File: config.mk
export PLATFORM = ihp-sg13g2
export DESIGN_NAME = regfile_dump_ctrl
export DESIGN_NICKNAME = d
export VERILOG_FILES = /design/src/rtl/dbg_pkg.sv /design/src/rtl/dump_serializer.sv /design/src/rtl/regfile_dump_ctrl.sv
export SDC_FILE = /design/constraint.sdc
export NUM_CORES = 1
export LEC_CHECK = 0
export ABC_AREA = 1
export BUFFER_PORTS_ARGS = -buffer_cell sg13g2_buf_4
export CORE_MARGIN = 24
export CORE_UTILIZATION = 25
export DETAILED_ROUTE_END_ITERATION = 10
export PLACE_DENSITY = 0.4
export SLEW_MARGIN = 20
export SYNTH_ARGS = -nofsm -noshare
export SYNTH_HDL_FRONTEND = slang
export SYNTH_HIERARCHICAL = 1
export SYNTH_SLANG_ARGS = --single-unit
File: constraint.sdc
create_clock -name clk -period 3.6 [get_ports clk]
set_input_delay 0.36 -clock clk [delete_from_list [all_inputs] [get_ports clk]]
set_output_delay 0.36 -clock clk [all_outputs]
set_load 0.05 [all_outputs]
File: src/rtl/dbg_pkg.sv
// Shared state encoding, mode constants and sizing helpers for the register-file dump engine.
package dbg_pkg;

  typedef enum logic [2:0] {
    IDLE,
    HALT,
    LOAD,
    WAIT_STEP,
    SEND,
    DONE
  } dump_state_t;

  localparam logic MODE_STREAM = 1'b0;
  localparam logic MODE_STEP   = 1'b1;

  function automatic int calc_chunks(input int xlen, input int out_w);
    return xlen / out_w;
  endfunction

  // Counter width that stays legal when only one value is needed.
  function automatic int cnt_width(input int n);
    return (n > 1) ? $clog2(n) : 1;
  endfunction

endpackage

File: src/rtl/dump_serializer.sv
// Splits one register value into OUT_W-bit chunks, most-significant chunk first.
// Parallel load, shift-left per accepted chunk, and a down-counter flagging the final chunk.
module dump_serializer
  import dbg_pkg::*;
#(
  parameter int XLEN  = 32,
  parameter int OUT_W = 8
) (
  input  logic             clk,
  input  logic             resetn,
  input  logic             clr,
  input  logic             load,
  input  logic             shift,
  input  logic [XLEN-1:0]  load_data,
  output logic [OUT_W-1:0] chunk,
  output logic             last_chunk
);

  localparam int CHUNKS = calc_chunks(XLEN, OUT_W);
  localparam int CW     = cnt_width(CHUNKS);

  logic [XLEN-1:0] shreg;
  logic [CW-1:0]   cnt;

  always_ff @(posedge clk or negedge resetn) begin
    if (!resetn) begin
      shreg <= '0;
      cnt   <= '0;
    end else if (clr) begin
      shreg <= '0;
      cnt   <= '0;
    end else if (load) begin
      shreg <= load_data;
      cnt   <= CW'(CHUNKS - 1);
    end else if (shift) begin
      shreg <= shreg << OUT_W;
      cnt   <= cnt - CW'(1);
    end
  end

  assign chunk      = shreg[XLEN-1 -: OUT_W];
  assign last_chunk = (cnt == '0);

endmodule

File: src/rtl/regfile_dump_ctrl.sv
// Freezes the core, reads each architectural register over the debug port and streams it out
// in OUT_W-bit chunks on a valid/ready interface, either free-running or one chunk per step pulse.
module regfile_dump_ctrl
  import dbg_pkg::*;
#(
  parameter int NREGS   = 32,
  parameter int XLEN    = 32,
  parameter int OUT_W   = 8,
  parameter int SKIP_X0 = 0
) (
  input  logic                     clk,
  input  logic                     resetn,
  input  logic                     start,
  input  logic                     mode,
  input  logic                     step,
  input  logic                     abort,
  output logic                     halt_req,
  input  logic                     halt_ack,
  output logic [$clog2(NREGS)-1:0] rf_rd_addr,
  input  logic [XLEN-1:0]          rf_rd_data,
  output logic                     out_valid,
  input  logic                     out_ready,
  output logic [OUT_W-1:0]         out_data,
  output logic [$clog2(NREGS)-1:0] out_idx,
  output logic                     out_last,
  output logic                     busy
);

  localparam int AW = $clog2(NREGS);
  localparam logic [AW-1:0] FIRST_IDX = (SKIP_X0 != 0) ? AW'(1) : AW'(0);
  localparam logic [AW-1:0] LAST_IDX  = AW'(NREGS - 1);

  if (XLEN % OUT_W != 0) begin : g_bad_width
    $error("regfile_dump_ctrl: XLEN must be a multiple of OUT_W");
  end

  dump_state_t   state;
  logic          mode_q;
  logic [AW-1:0] idx;
  logic          last_chunk;
  logic          ser_load;
  logic          ser_shift;
  logic          accept;

  assign accept    = out_valid && out_ready;
  assign ser_load  = (state == LOAD) && !abort;
  assign ser_shift = accept && !last_chunk && !abort;

  dump_serializer #(
    .XLEN  (XLEN),
    .OUT_W (OUT_W)
  ) u_ser (
    .clk        (clk),
    .resetn     (resetn),
    .clr        (abort),
    .load       (ser_load),
    .shift      (ser_shift),
    .load_data  (rf_rd_data),
    .chunk      (out_data),
    .last_chunk (last_chunk)
  );

  // Output flags are registered alongside the state so they change on the same edge.
  always_ff @(posedge clk or negedge resetn) begin
    if (!resetn) begin
      state     <= IDLE;
      mode_q    <= MODE_STREAM;
      idx       <= '0;
      halt_req  <= 1'b0;
      out_valid <= 1'b0;
      busy      <= 1'b0;
    end else if (abort) begin
      state     <= IDLE;
      idx       <= '0;
      halt_req  <= 1'b0;
      out_valid <= 1'b0;
      busy      <= 1'b0;
    end else begin
      case (state)
        IDLE: begin
          if (start) begin
            mode_q   <= mode;
            idx      <= FIRST_IDX;
            state    <= HALT;
            halt_req <= 1'b1;
            busy     <= 1'b1;
          end
        end
        HALT: begin
          if (halt_ack) begin
            state <= LOAD;
          end
        end
        LOAD: begin
          if (mode_q == MODE_STEP) begin
            state <= WAIT_STEP;
          end else begin
            state     <= SEND;
            out_valid <= 1'b1;
          end
        end
        WAIT_STEP: begin
          if (step) begin
            state     <= SEND;
            out_valid <= 1'b1;
          end
        end
        SEND: begin
          if (accept) begin
            if (!last_chunk) begin
              if (mode_q == MODE_STEP) begin
                state     <= WAIT_STEP;
                out_valid <= 1'b0;
              end
            end else if (idx == LAST_IDX) begin
              state     <= DONE;
              out_valid <= 1'b0;
              halt_req  <= 1'b0;
            end else begin
              idx       <= idx + AW'(1);
              state     <= LOAD;
              out_valid <= 1'b0;
            end
          end
        end
        DONE: begin
          state <= IDLE;
          busy  <= 1'b0;
        end
        default: begin
          state     <= IDLE;
          halt_req  <= 1'b0;
          out_valid <= 1'b0;
          busy      <= 1'b0;
        end
      endcase
    end
  end

  assign rf_rd_addr = idx;
  assign out_idx    = idx;
  assign out_last   = out_valid && last_chunk && (idx == LAST_IDX);

endmodule

Yosys cells after proc, flatten, opt, wreduce, memory -nomap -nowiden --
Cells that the tools add are included.
Operators by class: eq/ne operators 18, bitwise gates (word level) 1, add/sub/neg operators 2, reductions and logical operators 21, muxes and demuxes 37
Operators with widths (number):
- $mux W32 | 3
- $mux W3 | 9
- $mux W5 | 5
- $ne A3 B3 Y1 const B | 8
- $reduce_and A5 Y1 | 4
- $pmux W3 S5 | 1
- $mux W1 | 12
- $pmux W5 S2 | 1
- $reduce_or A4 Y1 | 2
- $eq A3 B2 Y1 const B | 2
- $eq A3 B3 Y1 const B | 2
- $logic_and A1 B1 Y1 | 6
- $mux W2 | 3
- $ne A2 B1 Y1 const B | 3
- $reduce_bool A3 Y1 | 2
- $add A5 B1 Y5 const B | 1
- $eq A5 B5 Y1 const B | 1
- $ne A4 B4 Y1 const B | 1
- $pmux W1 S4 | 1
- $eq A3 B1 Y1 const B | 1
- $logic_not A3 Y1 | 1
- $pmux W1 S3 | 1
- $reduce_and A3 Y1 | 1
- $reduce_or A3 Y1 | 1
- 6 further kinds | 7
Storage, ports and cells: input bits 40, output and inout port bits 22, bits in registers 46, logic and storage cells 87

Logic depth before layout (Yosys ltp) --
Gate-level depths: netlist (run 1).
word-level depth 7, mapped depth 11, mapped depth without buffers 10

Cells and area by module --
The synthesis (run 1) kept the hierarchy.
By module, submodules not included:
- dump_serializer | area an instance 3209.7 µm², sequential area each 1665.6 µm², instances 1, cells an instance 239
- regfile_dump_ctrl | area an instance 1509.6 µm², sequential area each 587.9 µm², instances 1, cells an instance 128

Worst setup path after synthesis (run 1) --
OpenSTA, ideal clock, no wires.
kind register to output, start point register idx[0], in the netlist out_idx[0], end point output out_last, path buffers 0, data required time 3.240 ns, path slack 2.184 ns, arrival time 1.056 ns, cell stages (with the launch flop) 5, cells stage by stage dfrbpq_1 -> nand3_1 -> nor2b_1 -> nand3_1 -> nor2b_1
On the way: longest elaborated chain between the ends 2
Ends and longest elaborated chain:
- start: declaration | RTL line regfile_dump_ctrl.sv:39 | logic [AW-1:0] idx;
- start signal: assignment | RTL line regfile_dump_ctrl.sv:120 | idx <= idx + AW'(1);
- $eq A5 B5 Y1 | RTL line regfile_dump_ctrl.sv:142 | assign out_last = out_valid && last_chunk && (idx == LAST_IDX);
- $logic_and A1 B1 Y1 | RTL line regfile_dump_ctrl.sv:142
- end: declaration | RTL line regfile_dump_ctrl.sv:25 | output logic out_last,
Every way passes these cells.

Worst setup path in the final report (run 1) --
start point register state[2], end point register u_ser.shreg[11]
On the way: longest elaborated chain between the ends 4, elaborated cells between the ends (all ways) 5, classes of those cells eq/ne: 1; mux: 2; reduce/logical: 2
Ends and longest elaborated chain:
- start: declaration | RTL line regfile_dump_ctrl.sv:37 | dump_state_t state;
- start signal: assignment | RTL line regfile_dump_ctrl.sv:66 | state <= IDLE;
- start signal: assignment | RTL line regfile_dump_ctrl.sv:73 | state <= IDLE;
- start signal: assignment | RTL line regfile_dump_ctrl.sv:84 | state <= HALT;
- $eq A3 B2 Y1 (*) | RTL line regfile_dump_ctrl.sv:46 | assign ser_load = (state == LOAD) && !abort;
- $logic_and A1 B1 Y1 (*) | RTL line regfile_dump_ctrl.sv:46
- named net ser_load | RTL line regfile_dump_ctrl.sv:41 | logic ser_load;
- $mux W32 | RTL line dump_serializer.sv:32 | end else if (load) begin
- $mux W32 | RTL line dump_serializer.sv:29 | end else if (clr) begin
- end signal: assignment | RTL line dump_serializer.sv:33 | shreg <= load_data;
- end signal: assignment | RTL line dump_serializer.sv:36 | shreg <= shreg << OUT_W;
- end: declaration | RTL line dump_serializer.sv:22 | logic [XLEN-1:0] shreg;
Mark *: on every way through the listed nets, which the timed path passes. The rest lies on a longest branch. A chain may end at the register's enable or synchronous reset.

==> summary.md, run 1 <==
| Metric | Value |
|---|---|
| Status | `finished clean` |
| Routed Antenna Nets | `0` |
| Family with the most delay on the worst path | `simple AND/OR/NAND/NOR gates` |
| Cts hold-fix bufs | `0` |
| Setup TNS | `0 ps` |
| Mapped Area | `approximately 4700 um2` |
| Startpoint Class | `register` |
| Ys flop type | `dfrbpq_1` |
| Crit path largest cell delay | `between 200 and 300 ps` |
| Antenna diode instance count | `0` |
| # IOs | `between 60 and 70` |
| Final setup vio count | `0` |
| Skew final | `8.09 ps` |
| Worst slew pin tran | `around 250 ps` |
| Starting Density | `between 20 and 30%` |
| Residual DRC count | `0` |
| CTS Buffer Depth | `2` |
| Minimum clock period | `~1600 ps` |
| Worst EP required | `roughly 3700 ps` |
| Most common cell in the netlist | `nand2_1` |
| Hpwl dp | `approximately 8200 um` |
| Synth Net Count | `407` |
| DIE AREA | `roughly 34000 um2` |
| Port buffer count | `between 60 and 70` |
| Final Max Slew Viols | `0` |
| Total GRT Usage | `4.22%` |
| Peak fanout along the critical path | `8` |
| Metal2 wire length | `around 5500 um` |
| DP Cell Count | `429` |
| Hold Violations, Final | `0` |
| Seq/Total Area, Yosys | `47.8%` |
| Die width | `approximately 190 um` |
| Syn Area/Cell | `around 13 um2` |
| Via Count | `approximately 2300` |
| # resized after CTS | `0` |
| Max-fanout violation count | `0` |
| Share of layout cells above drive strength 1 | `about a fifth` |
| Largest net degree at the start of global routing | `9` |
| Die H | `185 um` |
| Total power per unit cell area | `approximately 260 nW/um2` |
| Synth Warn # | `4` |
| Core area | `18200 um2` |
| Sink Count | `46` |
| Worst Setup Path Type | `register to register` |
| Vias in the first global route | `roughly 2500` |
| Maxcap violations | `0` |
| Syn Inst Count | `approximately 370` |
| Tap Cells | `0` |
| WL Metal4 | `94 um` |
| Final wirelength | `between 10000 and 15000 um` |
| Slew margin rel. | `approximately nine tenths` |
| Grt ovf | `0` |
| # Post-CTS Setup Buffers | `0` |
| Internal reg-to-reg setup slack | `2010 ps` |
| Cts bufs inserted | `9` |
| CTS Root Buffer Type | `buf_4` |
| GP Congestion | `roughly 0.48` |
| Netlist cell types | `20` |
| Initial antenna violation count | `0` |
| Synthesis-to-finish area growth | `21.8%` |
| Period utilization | `between 40 and 50%` |
| Synth cell count leaders | `151 x nand2_1, 46 x dfrbpq_1, 38 x inv_1, 24 x o21ai_1` |
| Crit-path cells | `nor3_2 -> inv_1 -> nor2_1 -> inv_1 -> nor2_1 -> buf_1 -> buf_1 -> nand2_1 -> nand2_1 -> nand2_1 -> inv_1` |
| WP buf/inv | `5` |
| Yosys reg bits | `between 40 and 50` |
| Non-Filler Instances | `440` |
| Row cnt | `35` |
| Wire per inst | `~24 um` |
| Initial DRC count | `54` |
| Top post-synthesis cells by area | `dfrbpq_1 48%, nand2_1 23%, o21ai_1 4.6%` |
| DR WL Metal3 | `approximately 4900 um` |
| Clk slew on worst S/H paths | `~50 ps` |
| Final #Nets | `between 400 and 500` |
| H-tree levels | `3` |
| CTS tree | `done` |
| First-pass GRT wire length | `15800 um` |
| Hold WC Path Type | `input pin to register` |
| Worst-Skew Late Latency | `about 240 ps` |
| Area leader, netlist | `dfrbpq_1` |
| LEAKAGE | `796 nW` |
| Drt pass-1 iters | `4` |
| Critical-path top delay cell | `dfrbpq_1` |
| Fmax achieved | `approximately 630 MHz` |
| RSZ-0062 raised after global routing | `false` |
| Crit path DAT | `~1700 ps` |
| Critical Path End Type | `register` |
| Vias per cell | `between 5 and 6` |
| VDD IR max | `6.61 mV` |
| Synth top area share | `a little under half` |
-- cells by family (layout without fill, tap and decap cells) --
family	Yosys count	count (layout)	synth area share (%)
AO/OA/AOI/OAI	26	26	5.00
buffers and inverters	64	137	8.69
flip-flops	46	46	47.8
AND/OR/NAND/NOR	231	231	38.6
-- power breakdown --
group	switching [mW]	internal (mW)	total, mW
clock network	0.122	0.0938	0.216
registers	0.0424	0.836	0.878
logic	0.245	0.155	0.400
total	0.410	1.08	1.49
-- area by class of cell --
cell class,instances,area (um2)
Clock buffer,9,131
Clock inverter,2,10.9
Fill cell,1254,12400
Inverter,42,243
Multi-Input combinational cell,257,2060
Sequential cell,46,2250
Timing Repair Buffer,84,1050
-- flip-flops by register name, summed over array words and instances (netlist names) --
signal and flops:
u_ser/shreg 32, out_idx 5, state 3, u_ser/cnt 2, busy 1, halt_req 1
mode_q 1, out_valid 1
-- layer usage --
metal   GRT usage, %  up-vias  part of all wire (%)
Metal5             0        -                     0
Metal1             -     1290                     -
Metal3          6.97       13                    47
Metal2          10.2     1010                    52
Metal4             0        0                  0.90
-- worst register-to-register path, stage delays in order, from the launching register on --
cell and delay (ps):
dfrbpq_1 260, nor3_2 170, inv_1 70, nor2_1 180
inv_1 100, nor2_1 150, buf_1 200, buf_1 170
nand2_1 70, nand2_1 50, nand2_1 50, inv_1 30
-- stage by stage --
| step | area, um2 | hold slack (ps) | total power, mW | setup slack (ps) | utilization [%] |
|---|---|---|---|---|---|
| floorplan | 4720 | 269 | 1.15 | 2180 | - |
| global placement | 5600 | 284 | 1.30 | 1890 | 30.9 |
| detailed placement | 5600 | 289 | 1.30 | 1840 | 30.9 |
| CTS | 5750 | 270 | 1.52 | 2000 | 31.6 |
| global route | 5750 | 265 | 1.58 | 1790 | 31.6 |
| finish | 5750 | 287 | 1.49 | 2010 | 31.6 |
-- placed cells by master, fill, tap and decap left out --
master	n
buf_1	23
inv_1	40
nand2_2	3
nand4_1	1
nor2b_1	5
nor3_2	1
nor2_1	21
dfrbpq_1	46
nor2b_2	2
nor2_2	4
nor3_1	4
nand3b_1	2
inv_4	2
a21oi_1	2
o21ai_1	24
buf_4	70
nand2b_1	16
nand3_1	21
nand2_1	151
inv_2	2
-- final timing paths --
kind	startpoint	to	cells past startpoint
max	state[2]$_DFFE_PN0P_	u_ser/shreg[11]$_DFFE_PN0P_	11
min	rf_rd_data[6]	u_ser/shreg[6]$_DFFE_PN0P_	3
max reg2reg	state[2]$_DFFE_PN0P_	u_ser/shreg[11]$_DFFE_PN0P_	11
min reg2reg	u_ser/shreg[24]$_DFFE_PN0P_	u_ser/shreg[24]$_DFFE_PN0P_	2
max in group asynchronous	resetn	u_ser/shreg[29]$_DFFE_PN0P_	4
min in group asynchronous	resetn	halt_req$_DFFE_PN0P_	1
Power figures use the tool's default switching activity.
==> run 2: changes to the inputs <==
PLACE_DENSITY = 0.41   (was 0.4)
clock period = 1.3 ns   (was 3.6 ns; I/O delays follow)
==> summary.md, run 2 (synthesized netlist as in run 1, its figures left out) <==
| Metric | Value |
|---|---|
| Worst flop-to-flop path startpoint | `u_ser/cnt[0]$_DFFE_PN0P_` |
| Slew margin rel. | `91.3%` |
| Hold WC Path Type | `input pin to register` |
| VDD IR max | `between 10 and 15 mV` |
| Cts bufs inserted | `9` |
| Row cnt | `35` |
| WHS Path Cells | `3` |
| Status | `finished clean` |
| Port buffer count | `61` |
| Starting Density | `26.0%` |
| Routed Antenna Nets | `0` |
| Initial DRC count | `slightly below 80` |
| Period utilization | `87.6%` |
| Non-Filler Instances | `about 450` |
| Fmax achieved | `roughly 900 MHz` |
| Antenna diode instance count | `0` |
| Final setup vio count | `0` |
| Largest net degree at the start of global routing | `9` |
| Die H | `185 um` |
| Peak fanout along the critical path | `6` |
| Hpwl dp | `8190 um` |
| Worst slew pin tran | `about 220 ps` |
| Wire per inst | `22.5 um` |
| Commonest cells after routing, fill and taps aside | `151 x nand2_1, 70 x buf_4, 43 x dfrbpq_1` |
| Initial antenna violation count | `0` |
| CTS Root Buffer Type | `buf_4` |
| Residual DRC count | `0` |
| Switching Fraction | `a little over a quarter` |
| Register with the most flip-flops | `u_ser/shreg` |
| Worst R2R End | `out_idx[4]$_DFFE_PN0P_` |
| Via Count | `around 2300` |
| Setup TNS | `0 ps` |
| Sequential fraction of design power | `58.4%` |
| Vias per cell | `between 5 and 6` |
| Tap Cells | `0` |
| Worst EP required | `1420 ps` |
| Clk slew on worst S/H paths | `50 ps` |
| Total power per unit cell area | `about 710 nW/um2` |
| GP Congestion | `around 0.48` |
| Critical Path End Type | `register` |
| Maxcap violations | `0` |
| Placement Cell Area | `approximately 5700 um2` |
| LEAKAGE | `roughly 790 nW` |
| DIE AREA | `approximately 34000 um2` |
| DP Cell Count | `~440` |
| Worst-Skew Late Latency | `230 ps` |
| Startpoint Class | `register` |
| Minimum clock period | `~1100 ps` |
| Clock group share of total power | `between 10% and 20%` |
| Share of layout cells above drive strength 1 | `around 22%` |
| Max-fanout violation count | `0` |
| First-pass GRT wire length | `16000 um` |
| Grt ovf | `0` |
| Internal reg-to-reg setup slack | `160 ps` |
| Hold path endpoint | `u_ser/shreg[5]$_DFFE_PN0P_` |
| Skew final | `around 4.0 ps` |
| Worst slack, placed | `between 80 and 90 ps` |
| Drt pass-1 iters | `4` |
| Final wirelength | `a little over 10000 um` |
| Fin util | `32.3%` |
| CTS Buffer Depth | `2` |
| Hold_sp | `rf_rd_data[5]` |
| Leading cell type in the layout, fill and taps excluded | `nand2_1` |
| Final Max Slew Viols | `0` |
| Logic gate share of total power | `27.5%` |
| Final #Nets | `489` |
| RSZ-0062 raised after global routing | `false` |
| Worst Setup Path Type | `register to register` |
| Die width | `185 um` |
| R2r worst-path depth | `10` |
| Hold Violations, Final | `0` |
| # IOs | `62` |
| Final Cell Area | `roughly 5900 um2` |
| Setup ws final | `161 ps` |
| Crit path DAT | `1250 ps` |
| P_sw | `approximately 1.1 mW` |
| Total GRT Usage | `4.17%` |
| Synthesis-to-finish area growth | `24.1%` |
| H-tree levels | `3` |
| Max reg flops | `32` |
| Vias in the first global route | `~2600` |
| Core area | `~18000 um2` |
| CTS tree | `done` |
| Power Internal | `3.03 mW` |
| Sink Count | `between 40 and 50` |
run 2: cell count changes in the layout (fill, tap and decap cells not counted), sizes merged:
cell  change
buf       +9
run 2: power groups by stage:
stage,logic (mW),registers (mW),clock network [mW]
detailed placement,1.15,2.46,0
global placement,1.16,2.46,0
CTS,1.15,2.43,0.625
finish,1.14,2.43,0.585
floorplan,0.705,2.49,0
global route,1.30,2.45,0.675
run 2: final cells by class:
type,instances,area [um2]
clock buffer,9,131
sequential,46,2260
timing repair buffer,93,1150
inverter,42,245
multi-input combinational,257,2060
clock inverter,2,10.9
fill,1250,12300
run 2: metal layers:
layer | global-route usage, % | wire [um] | vias up
Metal4 | 0 | 87 | 0
Metal3 | 7.12 | 4770 | 17
Metal1 | - | - | 1311
Metal5 | 0 | 0 | -
Metal2 | 9.84 | 5260 | 966
run 2: timing repair:
action                                 4_1_cts  5_1_grt
setup buffers                                0        2
hold buffers                                 0        0
setup endpoints to repair                    0       32
endpoints found under the hold margin        0        0
resized for setup                            0       10
run 2: worst max path at each step:
stage,cells past startpoint,slack (ps),from,to
2_1_floorplan,4,110,out_idx[0]$_DFFE_PN0P_,out_last
4_1_cts,5,10,out_idx[0]$_DFFE_PN0P_,out_last
5_1_grt,10,1,u_ser/cnt[0]$_DFFE_PN0P_,out_idx[4]$_DFFE_PN0P_
6_report,10,160,u_ser/cnt[0]$_DFFE_PN0P_,out_idx[4]$_DFFE_PN0P_
3_3_place_gp,12,110,state[1]$_DFFE_PN0P_,u_ser/shreg[21]$_DFFE_PN0P_
3_5_place_dp,12,90,state[1]$_DFFE_PN0P_,u_ser/shreg[22]$_DFFE_PN0P_
run 2: through the flow:
step                      power [mW]  hold WS [ps]
final                           4.16          59.2
after floorplan                 3.20           227
after global routing            4.42          38.0
after detailed placement        3.61           287
after CTS                       4.21          41.6
after global placement          3.61           286
run 2: worst max-delay path, stage by stage, from the launching register on:
cell and delay, ps:
dfrbpq_1 200, inv_1 50, nand2_1 80, inv_2 70, nand3_1 130, nand2_2 70, nand3_1 110, nor2_2 170
inv_4 60, nand2_1 40, nand2_1 50
==> run 3: changes to the inputs <==
ABC_AREA = not set   (was 1)
CORE_MARGIN = not set   (was 24)
==> summary.md, run 3 <==
| Metric | Value |
|---|---|
| Syn Inst Count | `roughly 290` |
| VDD IR max | `about 7.7 mV` |
| R2r worst-path depth | `7` |
| Top post-synthesis cells by area | `dfrbpq_1 47%, mux2_1 7.2%, o21ai_1 7.0%` |
| Critical Path Start | `out_idx[3]$_DFFE_PN0P_` |
| Largest net degree at the start of global routing | `9` |
| WL Metal4 | `roughly 56 um` |
| Area leader, netlist | `dfrbpq_1` |
| Hold_sp | `rf_rd_data[7]` |
| Tap Cells | `0` |
| Worst slew pin tran | `between 200 and 250 ps` |
| Final wirelength | `10000 um` |
| Total power per unit cell area | `716 nW/um2` |
| # IOs | `62` |
| Synthesis-to-finish area growth | `22.9%` |
| Synth Warn # | `4` |
| CTS tree | `done` |
| Antenna diode instance count | `0` |
| Final Cell Area | `5920 um2` |
| Vias in the first global route | `around 2400` |
| CTS Root Buffer Type | `buf_4` |
| Critical Path End Type | `output port` |
| Period utilization | `approximately nine tenths` |
| Starting Density | `between 20% and 30%` |
| Grt ovf | `0` |
| Total GRT Usage | `roughly 4.7%` |
| First-pass GRT wire length | `approximately 16000 um` |
| Initial antenna violation count | `0` |
| Hpwl dp | `between 7000 and 8000 um` |
| Row cnt | `36` |
| Synth Net Count | `~330` |
| Max-fanout violation count | `0` |
| Hold Violations, Final | `0` |
| Leading cell type in the layout, fill and taps excluded | `buf_4` |
| DR WL Metal3 | `between 4000 and 5000 um` |
| Worst EP required | `1170 ps` |
| Startpoint Class | `register` |
| Minimum clock period | `about 1200 ps` |
| Die width | `~170 um` |
| Seq/Total Area, Yosys | `roughly 47%` |
| Register with the most flip-flops | `u_ser/shreg` |
| DP Cell Count | `368` |
| Maxcap violations | `0` |
| Netlist cell types | `33` |
| Final #Nets | `423` |
| Clk slew on worst S/H paths | `approximately 40 ps` |
| Yosys reg bits | `46` |
| Skew final | `~7.2 ps` |
| WHS Path Cells | `3` |
| RSZ-0062 raised after global routing | `false` |
| Core area | `18800 um2` |
| Worst flop-to-flop path startpoint | `u_ser/cnt[0]$_DFFE_PN0P_` |
| DIE AREA | `a little over 30000 um2` |
| Hold WC Path Type | `input pin to register` |
| Syn Area/Cell | `~17 um2` |
| Wire per inst | `approximately 26 um` |
| Ys flop type | `dfrbpq_1` |
| Final Max Slew Viols | `0` |
| Synth top area share | `a little under half` |
| Initial DRC count | `between 90 and 100` |
| Hold path endpoint | `u_ser/shreg[7]$_DFFE_PN0P_` |
| Sink Count | `46` |
| Worst Setup Path Type | `register to output port` |
| Commonest cells after routing, fill and taps aside | `73 x buf_4, 45 x dfrbpq_1, 37 x o21ai_1` |
| Peak fanout along the critical path | `5` |
| Fin util | `between 30% and 40%` |
| Via Count | `about 2200` |
| Non-Filler Instances | `approximately 380` |
| Internal reg-to-reg setup slack | `between 100 and 150 ps` |
| Cts hold-fix bufs | `0` |
| GP Congestion | `about 0.48` |
| Die H | `174 um` |
| Final hold slack | `roughly 74 ps` |
| Drt pass-1 iters | `4` |
| Slew margin rel. | `90.6%` |
| Uppermost layer routed | `Metal4` |
| Max reg flops | `32` |
| CTS Buffer Depth | `2` |
| Share of layout cells above drive strength 1 | `a little over a quarter` |
| Worst R2R End | `u_ser/shreg[26]$_DFFE_PN0P_` |
| Most common cell in the netlist | `dfrbpq_1` |
| Cts bufs inserted | `9` |
| Mapped Area | `just under 5000 um2` |
| Routed Antenna Nets | `0` |
| Status | `finished clean` |
| Crit path DAT | `roughly 1100 ps` |
| Port buffer count | `just over 60` |
| Worst-Skew Late Latency | `about 230 ps` |
| Synth cell count leaders | `46 x dfrbpq_1, 37 x o21ai_1, 32 x nor2_1, 26 x nand2b_1, 21 x buf_1` |
| Residual DRC count | `0` |
| Vias per cell | `5.63` |
| LEAKAGE | `just over 800 nW` |
| Setup TNS | `0 ps` |
| Metal2 wire length | `5160 um` |
| Placement Cell Area | `5740 um2` |
| Fmax achieved | `around 850 MHz` |
| H-tree levels | `3` |
| Final setup vio count | `0` |
==> run 3: cell types whose count changed in the layout (fill, tap and decap cells not counted), sizes merged, moves of 3 or more <==
cell / change
buf: +17
a21oi: +17
nand2: -137
o21ai: +13
nand3: -6
mux2: +26
inv: -35
a22oi: +3
nand2b: +10
or2: +3
nor2: +8
==> run 3: area by class of cell <==
cell class              instances  area, um2
clock inverters                 2       10.9
fillers                      1282      12900
inverters                       7       41.7
flip-flops and latches         46       2260
clock buffers                   9        131
multi-input cells             209       2150
repair buffers                110       1340
==> run 3: kinds of logic (layout without fill, tap and decap cells) <==
logic type | after synthesis | count (layout) | synth area share (%)
and+or+nand+nor | 119 | 119 | 21.7
DFF | 46 | 46 | 46.7
xor gates and xnor gates | 2 | 2 | 0.602
muxes | 26 | 26 | 10.0
AOI/OAI and AO/OA | 62 | 62 | 12.1
buffers and inverters | 37 | 128 | 8.84
==> run 3: repair_timing <==
action,in CTS,in global routing
endpoints found under the setup margin,0,11
setup buffers,0,4
gates resized for setup,0,3
==> run 3: metrics by stage <==
| step | power (mW) | setup slack, ps |
|---|---|---|
| 2_1_floorplan | 3.30 | 42.7 |
| 3_3_place_gp | 3.69 | 82.0 |
| 3_5_place_dp | 3.68 | 50.2 |
| 4_1_cts | 4.26 | 22.9 |
| 5_1_grt | 4.49 | 2.15 |
| 6_report | 4.24 | 121 |
==> run 3: worst max path at each step <==
| stage | end | slack, ps | cells after the start |
|---|---|---|---|
| 2_1_floorplan | u_ser/shreg[8]$_DFFE_PN0P_ | 40 | 7 |
| 3_3_place_gp | state[0]$_DFFE_PN0P_ | 80 | 6 |
| 3_5_place_dp | state[0]$_DFFE_PN0P_ | 50 | 6 |
| 4_1_cts | out_last | 20 | 4 |
| 5_1_grt | out_last | 2 | 4 |
| 6_report | out_last | 120 | 4 |
==> run 3: per-layer routing <==
layer | GRT usage, % | vias up
Metal1 | - | 1209
Metal2 | 11.4 | 925
Metal3 | 7.91 | 22
Metal4 | 0 | 0
Metal5 | 0 | -
==> run 3: worst max-delay path, stage by stage (launching register included) <==
cell	delay [ps]
dfrbpq_1	230
and4_2	210
and3_1	150
and2_1	100
buf_4	120
==> run 3: power breakdown <==
group	switching [mW]	total, mW	internal [mW]
sequential	0.134	2.44	2.31
combinational	0.642	1.22	0.582
clock	0.318	0.579	0.259
